### src/rtl/stopwatch_display_pkg.sv
// Shared constants and types for the MM:SS multiplexed seven-segment driver.
package stopwatch_display_pkg;

   // Digit slot: 0 = seconds units ... 3 = minutes tens
   typedef logic [1:0] digit_idx_t;

   localparam digit_idx_t DIG_SEC_U = 2'd0;
   localparam digit_idx_t DIG_SEC_T = 2'd1;
   localparam digit_idx_t DIG_MIN_U = 2'd2;
   localparam digit_idx_t DIG_MIN_T = 2'd3;

   // Active-low segment codes, bit order {g,f,e,d,c,b,a}
   localparam logic [6:0] SEG_0     = 7'b1000000;
   localparam logic [6:0] SEG_1     = 7'b1111001;
   localparam logic [6:0] SEG_2     = 7'b0100100;
   localparam logic [6:0] SEG_3     = 7'b0110000;
   localparam logic [6:0] SEG_4     = 7'b0011001;
   localparam logic [6:0] SEG_5     = 7'b0010010;
   localparam logic [6:0] SEG_6     = 7'b0000010;
   localparam logic [6:0] SEG_7     = 7'b1111000;
   localparam logic [6:0] SEG_8     = 7'b0000000;
   localparam logic [6:0] SEG_9     = 7'b0010000;
   localparam logic [6:0] SEG_DASH  = 7'b0111111;
   localparam logic [6:0] SEG_BLANK = 7'b1111111;

endpackage

### src/rtl/stopwatch_display_bcd_to_seg.sv
// Combinational nibble to active-low seven-segment decoder; non-BCD codes show a dash.
module bcd_to_seg
   import stopwatch_display_pkg::*;
(
   input  logic [3:0] nib_i,
   output logic [6:0] seg_o
);

   // Table lookup of the digit pattern
   always_comb begin
      seg_o = SEG_DASH;
      case (nib_i)
         4'd0:    seg_o = SEG_0;
         4'd1:    seg_o = SEG_1;
         4'd2:    seg_o = SEG_2;
         4'd3:    seg_o = SEG_3;
         4'd4:    seg_o = SEG_4;
         4'd5:    seg_o = SEG_5;
         4'd6:    seg_o = SEG_6;
         4'd7:    seg_o = SEG_7;
         4'd8:    seg_o = SEG_8;
         4'd9:    seg_o = SEG_9;
         default: seg_o = SEG_DASH;
      endcase
   end

endmodule

### src/rtl/stopwatch_display.sv
// Four-digit multiplexed MM:SS display driver with anode blanking guard,
// frame-aligned input snapshot, leading-zero blanking and a blinking colon.
module stopwatch_display
   import stopwatch_display_pkg::*;
#(
   parameter int REFRESH_DIV  = 50000,
   parameter int BLANK_CYC    = 500,
   parameter int BLINK_FRAMES = 125
) (
   input  logic        clk,
   input  logic        RESET,
   input  logic [16:1] BCD,
   input  logic        BLINK_EN,
   input  logic        LZ_BLANK,
   output logic [4:1]  AN,
   output logic [6:0]  SEG,
   output logic        DP
);

   localparam int PW = $clog2(REFRESH_DIV);
   localparam int FW = $clog2(BLINK_FRAMES + 1);

   logic [PW-1:0] presc_q, presc_d;
   digit_idx_t    idx_q, idx_d;
   logic [15:0]   snap_q, snap_d;
   logic [FW-1:0] frm_q, frm_d;
   logic          phase_q, phase_d;
   logic [3:0]    an_q, an_d;
   logic [6:0]    seg_q, seg_d;
   logic          dp_q, dp_d;

   logic          tc, frame_end, blank, colon_on;
   logic [3:0]    nib;
   logic [6:0]    dec_seg;

   assign nib = snap_q[{idx_q, 2'b00} +: 4];

   bcd_to_seg u_dec (
      .nib_i (nib),
      .seg_o (dec_seg)
   );

   // Scan timing, snapshot and colon-phase next state
   always_comb begin
      tc        = (presc_q == PW'(REFRESH_DIV - 1));
      frame_end = tc && (idx_q == DIG_MIN_T);
      presc_d   = tc ? '0 : presc_q + 1'b1;
      idx_d     = tc ? idx_q + 2'd1 : idx_q;
      // Only reload at the frame boundary so one frame never mixes two values
      snap_d    = frame_end ? BCD : snap_q;
      frm_d     = frm_q;
      phase_d   = phase_q;
      if (!BLINK_EN) begin
         frm_d   = '0;
         phase_d = 1'b1;
      end else if (frame_end) begin
         if (frm_q == FW'(BLINK_FRAMES - 1)) begin
            frm_d   = '0;
            phase_d = ~phase_q;
         end else begin
            frm_d = frm_q + 1'b1;
         end
      end
   end

   // Output pattern for the current slot; registered below
   always_comb begin
      blank    = (presc_q < PW'(BLANK_CYC));
      // BLINK_EN low must show the colon immediately, not a cycle later
      colon_on = phase_q | ~BLINK_EN;
      an_d     = 4'hF;
      seg_d    = SEG_BLANK;
      dp_d     = 1'b1;
      if (!blank) begin
         an_d = ~(4'b0001 << idx_q);
         if (LZ_BLANK && (idx_q == DIG_MIN_T) && (nib == 4'd0))
            seg_d = SEG_BLANK;
         else
            seg_d = dec_seg;
         dp_d = ~((idx_q == DIG_MIN_U) && colon_on);
      end
   end

   // State and output registers with synchronous reset
   always_ff @(posedge clk) begin
      if (RESET) begin
         presc_q <= '0;
         idx_q   <= DIG_SEC_U;
         snap_q  <= '0;
         frm_q   <= '0;
         phase_q <= 1'b1;
         an_q    <= 4'hF;
         seg_q   <= SEG_BLANK;
         dp_q    <= 1'b1;
      end else begin
         presc_q <= presc_d;
         idx_q   <= idx_d;
         snap_q  <= snap_d;
         frm_q   <= frm_d;
         phase_q <= phase_d;
         an_q    <= an_d;
         seg_q   <= seg_d;
         dp_q    <= dp_d;
      end
   end

   assign AN  = an_q;
   assign SEG = seg_q;
   assign DP  = dp_q;

endmodule

### config.mk
export PLATFORM = ihp-sg13g2
export DESIGN_NAME = stopwatch_display
export DESIGN_NICKNAME = d
export VERILOG_FILES = /design/src/rtl/stopwatch_display_pkg.sv /design/src/rtl/stopwatch_display_bcd_to_seg.sv /design/src/rtl/stopwatch_display.sv
export SDC_FILE = /design/constraint.sdc
export NUM_CORES = 1
export LEC_CHECK = 0
export ABC_AREA = 1
export BUFFER_PORTS_ARGS = -buffer_cell sg13g2_buf_4
export CAP_MARGIN = 0
export CORE_MARGIN = 20
export CORE_UTILIZATION = 45
export CTS_CLUSTER_DIAMETER = 200
export DETAILED_ROUTE_END_ITERATION = 12
export PLACE_DENSITY = 0.68
export SLEW_MARGIN = 0
export SYNTH_ARGS = -nofsm -noshare
export SYNTH_HDL_FRONTEND = slang
export SYNTH_HIERARCHICAL = 1
export SYNTH_SLANG_ARGS = --single-unit
### constraint.sdc
create_clock -name clk -period 1.2 [get_ports clk]
set_input_delay 0.18 -clock clk [delete_from_list [all_inputs] [get_ports clk]]
set_output_delay 0.18 -clock clk [all_outputs]
set_load 0.01 [all_outputs]
### ihp-sg13g2_excerpts/config.mk
# From ihp-sg13g2/config.mk (excerpt)
# A value set with ?= is a default, which the design's own settings replace.
export DONT_USE_CELLS += \
sg13g2_lgcp_1 \
sg13g2_sighold \
sg13g2_slgcp_1 \
sg13g2_dfrbp_2
export IO_PLACER_V ?= Metal2
export IO_PLACER_H ?= Metal3
export MIN_ROUTING_LAYER    ?= Metal2
export MAX_ROUTING_LAYER    ?= Metal5
### ihp-sg13g2_excerpts/tech.lef
# From ihp-sg13g2/lef/sg13g2_tech.lef (excerpt)
LAYER Metal2
  TYPE ROUTING ;
  DIRECTION VERTICAL ;
  PITCH 0.48 ;
  WIDTH 0.20 ;
END Metal2
LAYER Metal3
  TYPE ROUTING ;
  DIRECTION HORIZONTAL ;
  PITCH 0.42 ;
  WIDTH 0.20 ;
END Metal3
LAYER Metal4
  TYPE ROUTING ;
  DIRECTION VERTICAL ;
  PITCH 0.48 ;
  WIDTH 0.20 ;
END Metal4
LAYER Metal5
  TYPE ROUTING ;
  DIRECTION HORIZONTAL ;
  PITCH 0.42 ;
  WIDTH 0.20 ;
END Metal5
# From ihp-sg13g2/lef/sg13g2_stdcell.lef (excerpt)
SITE CoreSite
  CLASS CORE ;
  SIZE 0.48 BY 3.78 ;
END CoreSite
### ihp-sg13g2_excerpts/setRC.tcl
# From ihp-sg13g2/setRC.tcl (excerpt)
# kohm/um and pF/um, for estimates until the routed wires are extracted.
set_layer_rc -layer Metal2 -resistance 2.53519E-03 -capacitance 1.69121E-04
set_layer_rc -layer Metal3 -resistance 1.54329E-03 -capacitance 1.82832E-04
set_layer_rc -layer Metal4 -resistance 6.31424E-04 -capacitance 1.66454E-04
set_layer_rc -layer Metal5 -resistance 6.84051E-04 -capacitance 8.57431E-05
set_wire_rc -signal -resistance 2.07259E-03 -capacitance 1.73072E-04
set_wire_rc -clock -resistance 2.48603E-03 -capacitance 1.44812E-04
### ihp-sg13g2_excerpts/cells.lib
/* Excerpt of the cell library that the flow read, with its values unchanged. It holds, for a
   selection of cell families, the type with the most total area after synthesis. It also covers
   part of the worst setup path after layout. Delay tables are given for some arcs of that path, cut
   to the rows and columns near its slews and loads. The other tables are samples, cut to their
   first index points. Everything else is left out. */
/* ihp-sg13g2/lib/sg13g2_stdcell_typ_1p20V_25C.lib */
library (sg13g2_stdcell_typ_1p20V_25C) {
  delay_model : table_lookup;
  capacitive_load_unit (1,pf);
  leakage_power_unit : "1pW";
  time_unit : "1ns";
  voltage_unit : "1V";
  input_threshold_pct_fall : 50;
  input_threshold_pct_rise : 50;
  nom_temperature : 25;
  nom_voltage : 1.2;
  output_threshold_pct_fall : 50;
  output_threshold_pct_rise : 50;
  slew_lower_threshold_pct_fall : 20;
  slew_lower_threshold_pct_rise : 20;
  slew_upper_threshold_pct_fall : 80;
  slew_upper_threshold_pct_rise : 80;
  operating_conditions (sg13g2_stdcell_typ_1p20V_25C) {
    process : 1;
    temperature : 25;
    voltage : 1.2;
  }
  power_lut_template (POWER_7x7ds1) {
    variable_1 : input_transition_time;
    variable_2 : total_output_net_capacitance;
  }
  lu_table_template (TIMING_DELAY_7x7ds1) {
    variable_1 : input_net_transition;
    variable_2 : total_output_net_capacitance;
  }
  power_lut_template (passive_POWER_7x1ds1) {
    variable_1 : input_transition_time;
  }
  cell (sg13g2_a21oi_1) {
    area : 9.072;
    cell_leakage_power : 114.477;
    pin (Y) {
      direction : "output";
      function : "!((A1*A2)+B1)";
    }
    pin (A1) {
      direction : "input";
      capacitance : 0.00301392;
    }
    pin (A2) {
      direction : "input";
      capacitance : 0.00304949;
    }
    pin (B1) {
      direction : "input";
      capacitance : 0.00287829;
    }
  }
  cell (sg13g2_buf_2) {
    area : 9.072;
    pin (X) {
      direction : "output";
      function : "A";
      timing () {
        related_pin : "A";
        timing_sense : positive_unate;
        timing_type : combinational;
        cell_rise (TIMING_DELAY_7x7ds1) {
          index_1 ("0.0186, 0.0966, 0.174");
          index_2 ("0.001, 0.0468");
          values ( \
            "0.0560683, 0.126202", \
            "0.0935084, 0.164723", \
            "0.117733, 0.190429" \
          );
        }
        cell_fall (TIMING_DELAY_7x7ds1) {
          index_1 ("0.0186, 0.0966");
          index_2 ("0.001, 0.0468, 0.078");
          values ( \
            "0.0610477, 0.122568, 0.157706", \
            "0.0973287, 0.160149, 0.195372" \
          );
        }
      }
    }
    pin (A) {
      direction : "input";
      capacitance : 0.00261926;
    }
  }
  cell (sg13g2_dfrbpq_1) {
    area : 48.9888;
    cell_leakage_power : 510.516;
    pin (Q) {
      direction : "output";
      function : "IQ";
    }
    pin (CLK) {
      direction : "input";
      capacitance : 0.00276968;
      internal_power () {
        rise_power (passive_POWER_7x1ds1) {
          index_1 ("0.0186, 0.0966");
          values ( \
            "0.0110468, 0.0106605" \
          );
        }
      }
    }
    pin (D) {
      direction : "input";
      capacitance : 0.00141962;
    }
    pin (RESET_B) {
      direction : "input";
      capacitance : 0.00508666;
    }
    ff (IQ,IQN) {
      clear : "RESET_B'";
      clocked_on : "CLK";
      next_state : "D";
    }
  }
  cell (sg13g2_dfrbpq_2) {
    area : 50.8032;
    pin (Q) {
      direction : "output";
      function : "IQ";
      timing () {
        related_pin : "CLK";
        timing_sense : non_unate;
        timing_type : rising_edge;
        cell_rise (TIMING_DELAY_7x7ds1) {
          index_1 ("0.0186, 0.0966");
          index_2 ("0.001, 0.0468");
          values ( \
            "0.167479, 0.239245", \
            "0.205028, 0.276785" \
          );
        }
      }
    }
    pin (CLK) {
      direction : "input";
      capacitance : 0.00277906;
    }
    pin (D) {
      direction : "input";
      capacitance : 0.00142328;
    }
    pin (RESET_B) {
      direction : "input";
      capacitance : 0.00513072;
    }
    ff (IQ,IQN) {
      clear : "RESET_B'";
      clocked_on : "CLK";
      next_state : "D";
    }
  }
  cell (sg13g2_inv_1) {
    area : 5.4432;
    cell_leakage_power : 63.0032;
    pin (Y) {
      direction : "output";
      function : "!(A)";
      internal_power () {
        related_pin : "A";
        rise_power (POWER_7x7ds1) {
          index_1 ("0.0186, 0.0966, 0.174");
          index_2 ("0.001, 0.0234, 0.039");
          values ( \
            "0.00151837, 0.00195253, 0.00194656", \
            "0.00151792, 0.00171085, 0.00178751", \
            "0.0017014, 0.00165515, 0.00170146" \
          );
        }
      }
    }
    pin (A) {
      direction : "input";
      capacitance : 0.00286745;
    }
  }
  cell (sg13g2_inv_2) {
    area : 7.2576;
    pin (Y) {
      direction : "output";
      function : "!(A)";
      timing () {
        related_pin : "A";
        timing_sense : negative_unate;
        timing_type : combinational;
        cell_fall (TIMING_DELAY_7x7ds1) {
          index_1 ("0.0186, 0.0966");
          index_2 ("0.001, 0.0468");
          values ( \
            "0.0173028, 0.0716669", \
            "0.0342181, 0.117249" \
          );
        }
      }
    }
    pin (A) {
      direction : "input";
      capacitance : 0.00567488;
    }
  }
  cell (sg13g2_nand2_1) {
    area : 7.2576;
    cell_leakage_power : 81.2456;
    pin (Y) {
      direction : "output";
      function : "!(A*B)";
    }
    pin (A) {
      direction : "input";
      capacitance : 0.00288593;
    }
    pin (B) {
      direction : "input";
      capacitance : 0.00297812;
    }
  }
  cell (sg13g2_nand2b_2) {
    area : 14.5152;
    pin (Y) {
      direction : "output";
      function : "!(!A_N*B)";
      timing () {
        related_pin : "B";
        timing_sense : negative_unate;
        timing_type : combinational;
        cell_rise (TIMING_DELAY_7x7ds1) {
          index_1 ("0.0966, 0.174");
          index_2 ("0.001, 0.0468");
          values ( \
            "0.0386663, 0.129232", \
            "0.0476274, 0.162803" \
          );
        }
      }
    }
    pin (A_N) {
      direction : "input";
      capacitance : 0.00219968;
    }
    pin (B) {
      direction : "input";
      capacitance : 0.00561566;
    }
  }
  cell (sg13g2_nor2_1) {
    area : 7.2576;
    cell_leakage_power : 82.9235;
    pin (Y) {
      direction : "output";
      function : "!(A+B)";
    }
    pin (A) {
      direction : "input";
      capacitance : 0.00304068;
    }
    pin (B) {
      direction : "input";
      capacitance : 0.00291906;
    }
  }
  cell (sg13g2_nor3_2) {
    area : 16.3296;
    pin (Y) {
      direction : "output";
      function : "!(A+B+C)";
      timing () {
        related_pin : "A";
        timing_sense : negative_unate;
        timing_type : combinational;
        cell_rise (TIMING_DELAY_7x7ds1) {
          index_1 ("0.0186, 0.0966, 0.174");
          index_2 ("0.001, 0.0468");
          values ( \
            "0.0698204, 0.274513", \
            "0.0948904, 0.301871", \
            "0.109775, 0.323608" \
          );
        }
      }
    }
    pin (A) {
      direction : "input";
      capacitance : 0.00575969;
    }
    pin (B) {
      direction : "input";
      capacitance : 0.0057518;
    }
    pin (C) {
      direction : "input";
      capacitance : 0.00557185;
    }
  }
}
[Cells and area after synthesis, for the excerpt's cell types]
Instances and area
  dfrbpq_1: count 54, total area 2645.4 µm²
  inv_1: count 50, total area 272.2 µm²
  a21oi_1: count 29, total area 263.1 µm²
  nand2_1: count 36, total area 261.3 µm²
  nor2_1: count 32, total area 232.2 µm²
  buf_2: count 5, total area 45.4 µm²
  inv_2: count 5, total area 36.3 µm²
  nor3_2: count 2, total area 32.7 µm²
  nand2b_2: count 2, total area 29.0 µm²
  other types (22): count 99, total area 1023.3 µm²
  total: count 314, total area 4840.8 µm²

[Slew, load and delay along the final worst setup path]
Loads are pin plus wire capacitance. Wire resistance can move a delay away from a plain table lookup.
Start of the path
  kind: register -> register
  clock arrival at the launching flip-flop: 0.2300 ns
Arcs
  dfrbpq_2: pins CLK to Q, edges rise to rise, input wire delay 0.0000 ns, slew at the input 0.0460 ns, load capacitance 0.0119 pF, arc delay 0.1977 ns, arrival at the output 0.4278 ns
  inv_2: pins A to Y, edges rise to fall, input wire delay 0.0002 ns, slew at the input 0.0380 ns, load capacitance 0.0133 pF, arc delay 0.0380 ns, arrival at the output 0.4659 ns
  nor3_2: pins A to Y, edges fall to rise, input wire delay 0.0001 ns, slew at the input 0.0288 ns, load capacitance 0.0158 pF, arc delay 0.1392 ns, arrival at the output 0.6052 ns
  buf_2: pins A to X, edges rise to rise, input wire delay 0.0002 ns, slew at the input 0.1313 ns, load capacitance 0.0099 pF, arc delay 0.1183 ns, arrival at the output 0.7238 ns
  nand4_1: pins B to Y, edges rise to fall, input wire delay 0.0001 ns, slew at the input 0.0358 ns, load capacitance 0.0034 pF, arc delay 0.0962 ns, arrival at the output 0.8202 ns
  buf_2: pins A to X, edges fall to fall, input wire delay 0.0000 ns, slew at the input 0.0835 ns, load capacitance 0.0151 pF, arc delay 0.1104 ns, arrival at the output 0.9306 ns
  nor3_2: pins C to Y, edges fall to rise, input wire delay 0.0003 ns, slew at the input 0.0368 ns, load capacitance 0.0110 pF, arc delay 0.0971 ns, arrival at the output 1.0280 ns
  nand3_1: pins A to Y, edges rise to fall, input wire delay 0.0001 ns, slew at the input 0.1030 ns, load capacitance 0.0124 pF, arc delay 0.1463 ns, arrival at the output 1.1744 ns
  nand2b_2: pins B to Y, edges fall to rise, input wire delay 0.0001 ns, slew at the input 0.1300 ns, load capacitance 0.0044 pF, arc delay 0.0501 ns, arrival at the output 1.2246 ns
  nor2b_2: pins B_N to Y, edges rise to rise, input wire delay 0.0000 ns, slew at the input 0.0396 ns, load capacitance 0.0025 pF, arc delay 0.0933 ns, arrival at the output 1.3179 ns
At the end point
  data arrival time: 1.3180 ns
  data required time: 1.3192 ns
  setup slack: 0.0012 ns

==> results.md <==
* Status: finished clean
* WL per Instance at about 17 µm
* Prevailing post-synth register cell: dfrbpq_1
* Row count at 26
* CP Max Fanout at 3
* CP Data Required Time at about 1.3 ns
* Synthesized area per cell at approximately 15 µm²
* Post-route ant nets at 0
* Number of max-fanout violations in the final report at 0
* #FFs+latches synth at 54
* Core area at 10,100 µm²
* Reg2Reg Depth at 9
* Via count at between 2,000 and 2,500
* CTS Hold Buffers Added at 0
* FMAX at approximately 830 MHz
* Max-cap viol count at 0
* Count leader, synth: dfrbpq_1
* Tapcells at 0
* Final wirelength at roughly 8200 µm
* H-tree depth at 3
* Diode count at 0
* Drt pass-1 iters at 4
* Metal4 wire length at approximately 100 µm
* Initial Utilization at approximately 48%
* Layout cell share with drive strength beyond 1 at ~27%
* Initial antenna violation count at 0
* Clk root buf: buf_4
* Post-synth top cells: 54 x dfrbpq_1, 50 x inv_1, 36 x nand2_1
* Worst IR Drop VDD at 5.73 mV
* Yosys warns at 4
* Ordered list of cells on the worst path: inv_2 > nor3_2 > buf_2 > nand4_1 > buf_2 > nor3_2 > nand3_1 > nand2b_2 > nor2b_2
* Setup slack, reg-to-reg at approximately 0.0012 ns
* Setup TNS at 0 ns
* Metal2 wire length at 4380 µm
* Actual slew at the worst max-slew pin at between 0.15 and 0.2 ns
* Top cell type by total area after synthesis: dfrbpq_1
* Syn Inst Count at roughly 310
* Gr usage total at 5.40%
* Grt total ovfl at 0
* Port Buffers at 31
* Worst Path Arrival at about 1.3 ns
* Max incr delay on CP at about 0.2 ns
* First-pass GRT wire length at approximately 13,000 µm
* LEAKAGE at between 200 and 300 nW
* Final setup viols at 0
* Clk Latency, worst-skew pair at 0.24 ns
* R2R Path Start: presc_q[2]
* Final HPWL DP at slightly above 6000 µm
* DRC viols at 0
* Vias in the first global route at 2,319
* Die Y at roughly 140 µm
* Worst clock skew at between 0.008 and 0.009 ns
* Hold Path End: snap_q[5]
* Routability cong. at a little over 0.5
* Fin. max-slew vios at 0
* Pwr/cell area at roughly 480 nW/µm²
* Fill cell instance count of the final layout at 550
* Final min period at 1.20 ns
* CP max-delay cell: dfrbpq_2
* WHS Path Cells at 3
* Final nets at just under 500
* Num CTS Buffers at 9
* Buffer levels on the longest clock path at 2
* Power Total at 3.12 mW
* Share of the synthesized area in the top cell type at between 50% and 60%
* Vias per inst at 4.84
* Num ports at 32
* RSZ-0062 raised after global routing: yes
* Iter 0 DRT Violations at ~120
* Metal3 wire len at roughly 3700 µm
* Final hold violation count at 0
* Chip width at 144 µm
* Crit path launch type: flip-flop
* CTS sink count at 54
* Synth Cell Area at between 4000 and 5000 µm²
* Min-Delay Path Class: in2reg
* Worst relative slew slack at 92.5%
* Layout area overhead at 34.8%
* Worst r2r dst: presc_q[15]
* Largest net degree at the start of global routing at 9
* Min-Delay Startpoint: BCD[6]
* Hold WS at a little under 0.1 ns
* CTS clock-pin slew for the worst setup and hold paths at ~0.050 ns
* Top post-synthesis cells by area: dfrbpq_1 55%, inv_1 5.6%, a21oi_1 5.4%
* Die Area at ~21,000 µm²
* Setup crit end kind: flip-flop
* Crit path kind: reg2reg
* Unique masters post-synth at 31
* CTS tree: built
* Tcrit/Tclk final at 99.9%
* Sequential element share of the synthesized area at 54.6%
worst max-delay path: cells and delay by family, from the launching register on:
family,cells,cell delay [ns]
buffers and inverters,3,0.27
flip-flops,1,0.20
AND/OR/NAND/NOR,6,0.63
what timing repair did:
action | in CTS | in global routing
pin swaps | 0 | 12
gates resized for setup | 10 | 53
setup buffers | 12 | 10
setup endpoints to repair | 10 | 46
metal layers:
metal | vias up | track usage, % | share of wire, %
Metal1 | 1307 | - | -
Metal5 | - | 0 | 0
Metal3 | 14 | 9.41 | 45
Metal2 | 947 | 12.5 | 54
Metal4 | 0 | 0 | 1.2
cell families (layout without fill, tap and decap cells):
logic type / after synthesis / after routing / synth area share [%]
compound gates: 59 / 59 / 11.5
xor+xnor: 2 / 2 / 0.600
buf+inv: 65 / 167 / 8.47
flops: 54 / 54 / 54.6
other cells: 1 / 54 / 0.150
simple gates: 133 / 133 / 24.6
registers in the layout, indices dropped and copies added, names as in the netlist:
signal and flops:
frm_q 7, snap_q 16, SEG 7, DP 1
idx_q 2, AN 4, phase_q 1, presc_q 16
power breakdown:
group / total (mW) / internal [mW] / switching (mW)
Clock: 0.650 / 0.282 / 0.368
Sequential: 2.37 / 2.37 / 0.00254
Combinational: 0.0983 / 0.0448 / 0.0535
metrics by stage:
step           cell area [µm²]  utilization [%]  std cells  worst slack (ns)
6_report                  6520             64.3        469           0.00123
3_3_place_gp              5970             58.8        437           -0.0134
4_1_cts                   6220             61.4        460          -0.00939
3_5_place_dp              5970             58.8        437           -0.0655
2_1_floorplan             5230                -        367            0.0242
5_1_grt                   6520             64.3        469           -0.0765
worst max-delay path by stage:
stage	slack [ns]	endpoint	from
after floorplan	0.02	SEG[0]	idx_q[0]
after global placement	-0.01	SEG[3]	idx_q[0]
after detailed placement	-0.07	SEG[3]	idx_q[0]
after CTS	-0.009	presc_q[15]	presc_q[0]
after global routing	-0.08	presc_q[15]	presc_q[0]
final	0.001	presc_q[15]	presc_q[2]
area by class of cell:
| cell class | instances | area (µm²) | share of cell area (%) |
|---|---|---|---|
| inverter | 56 | 343 | 5.26 |
| timing repair buffer | 100 | 1080 | 16.5 |
| sequential | 54 | 2660 | 40.8 |
| clock buffer | 9 | 131 | 2.00 |
| tie | 54 | 392 | 6.01 |
| multi-input combinational | 194 | 1910 | 29.3 |
| clock inverter | 2 | 10.9 | 0.167 |
layout by cell type (no fill, tap or decap), drive strengths merged:
| cell type | synthesis | routed |
|---|---|---|
| a21o | 2 | 2 |
| a21oi | 30 | 30 |
| a221oi | 2 | 2 |
| and2 | 2 | 2 |
| and3 | 2 | 2 |
| buf | 9 | 109 |
| dfrbpq | 54 | 54 |
| inv | 56 | 58 |
| nand2 | 44 | 44 |
| nand2b | 5 | 5 |
| nand3 | 5 | 5 |
| nand3b | 7 | 7 |
| nand4 | 6 | 6 |
| nor2 | 34 | 34 |
| nor2b | 3 | 3 |
| nor3 | 22 | 22 |
| nor4 | 3 | 3 |
| o21ai | 25 | 25 |
| tiehi | 1 | 54 |
| xnor2 | 2 | 2 |
Note: power is estimated with default switching activity, not from simulation.
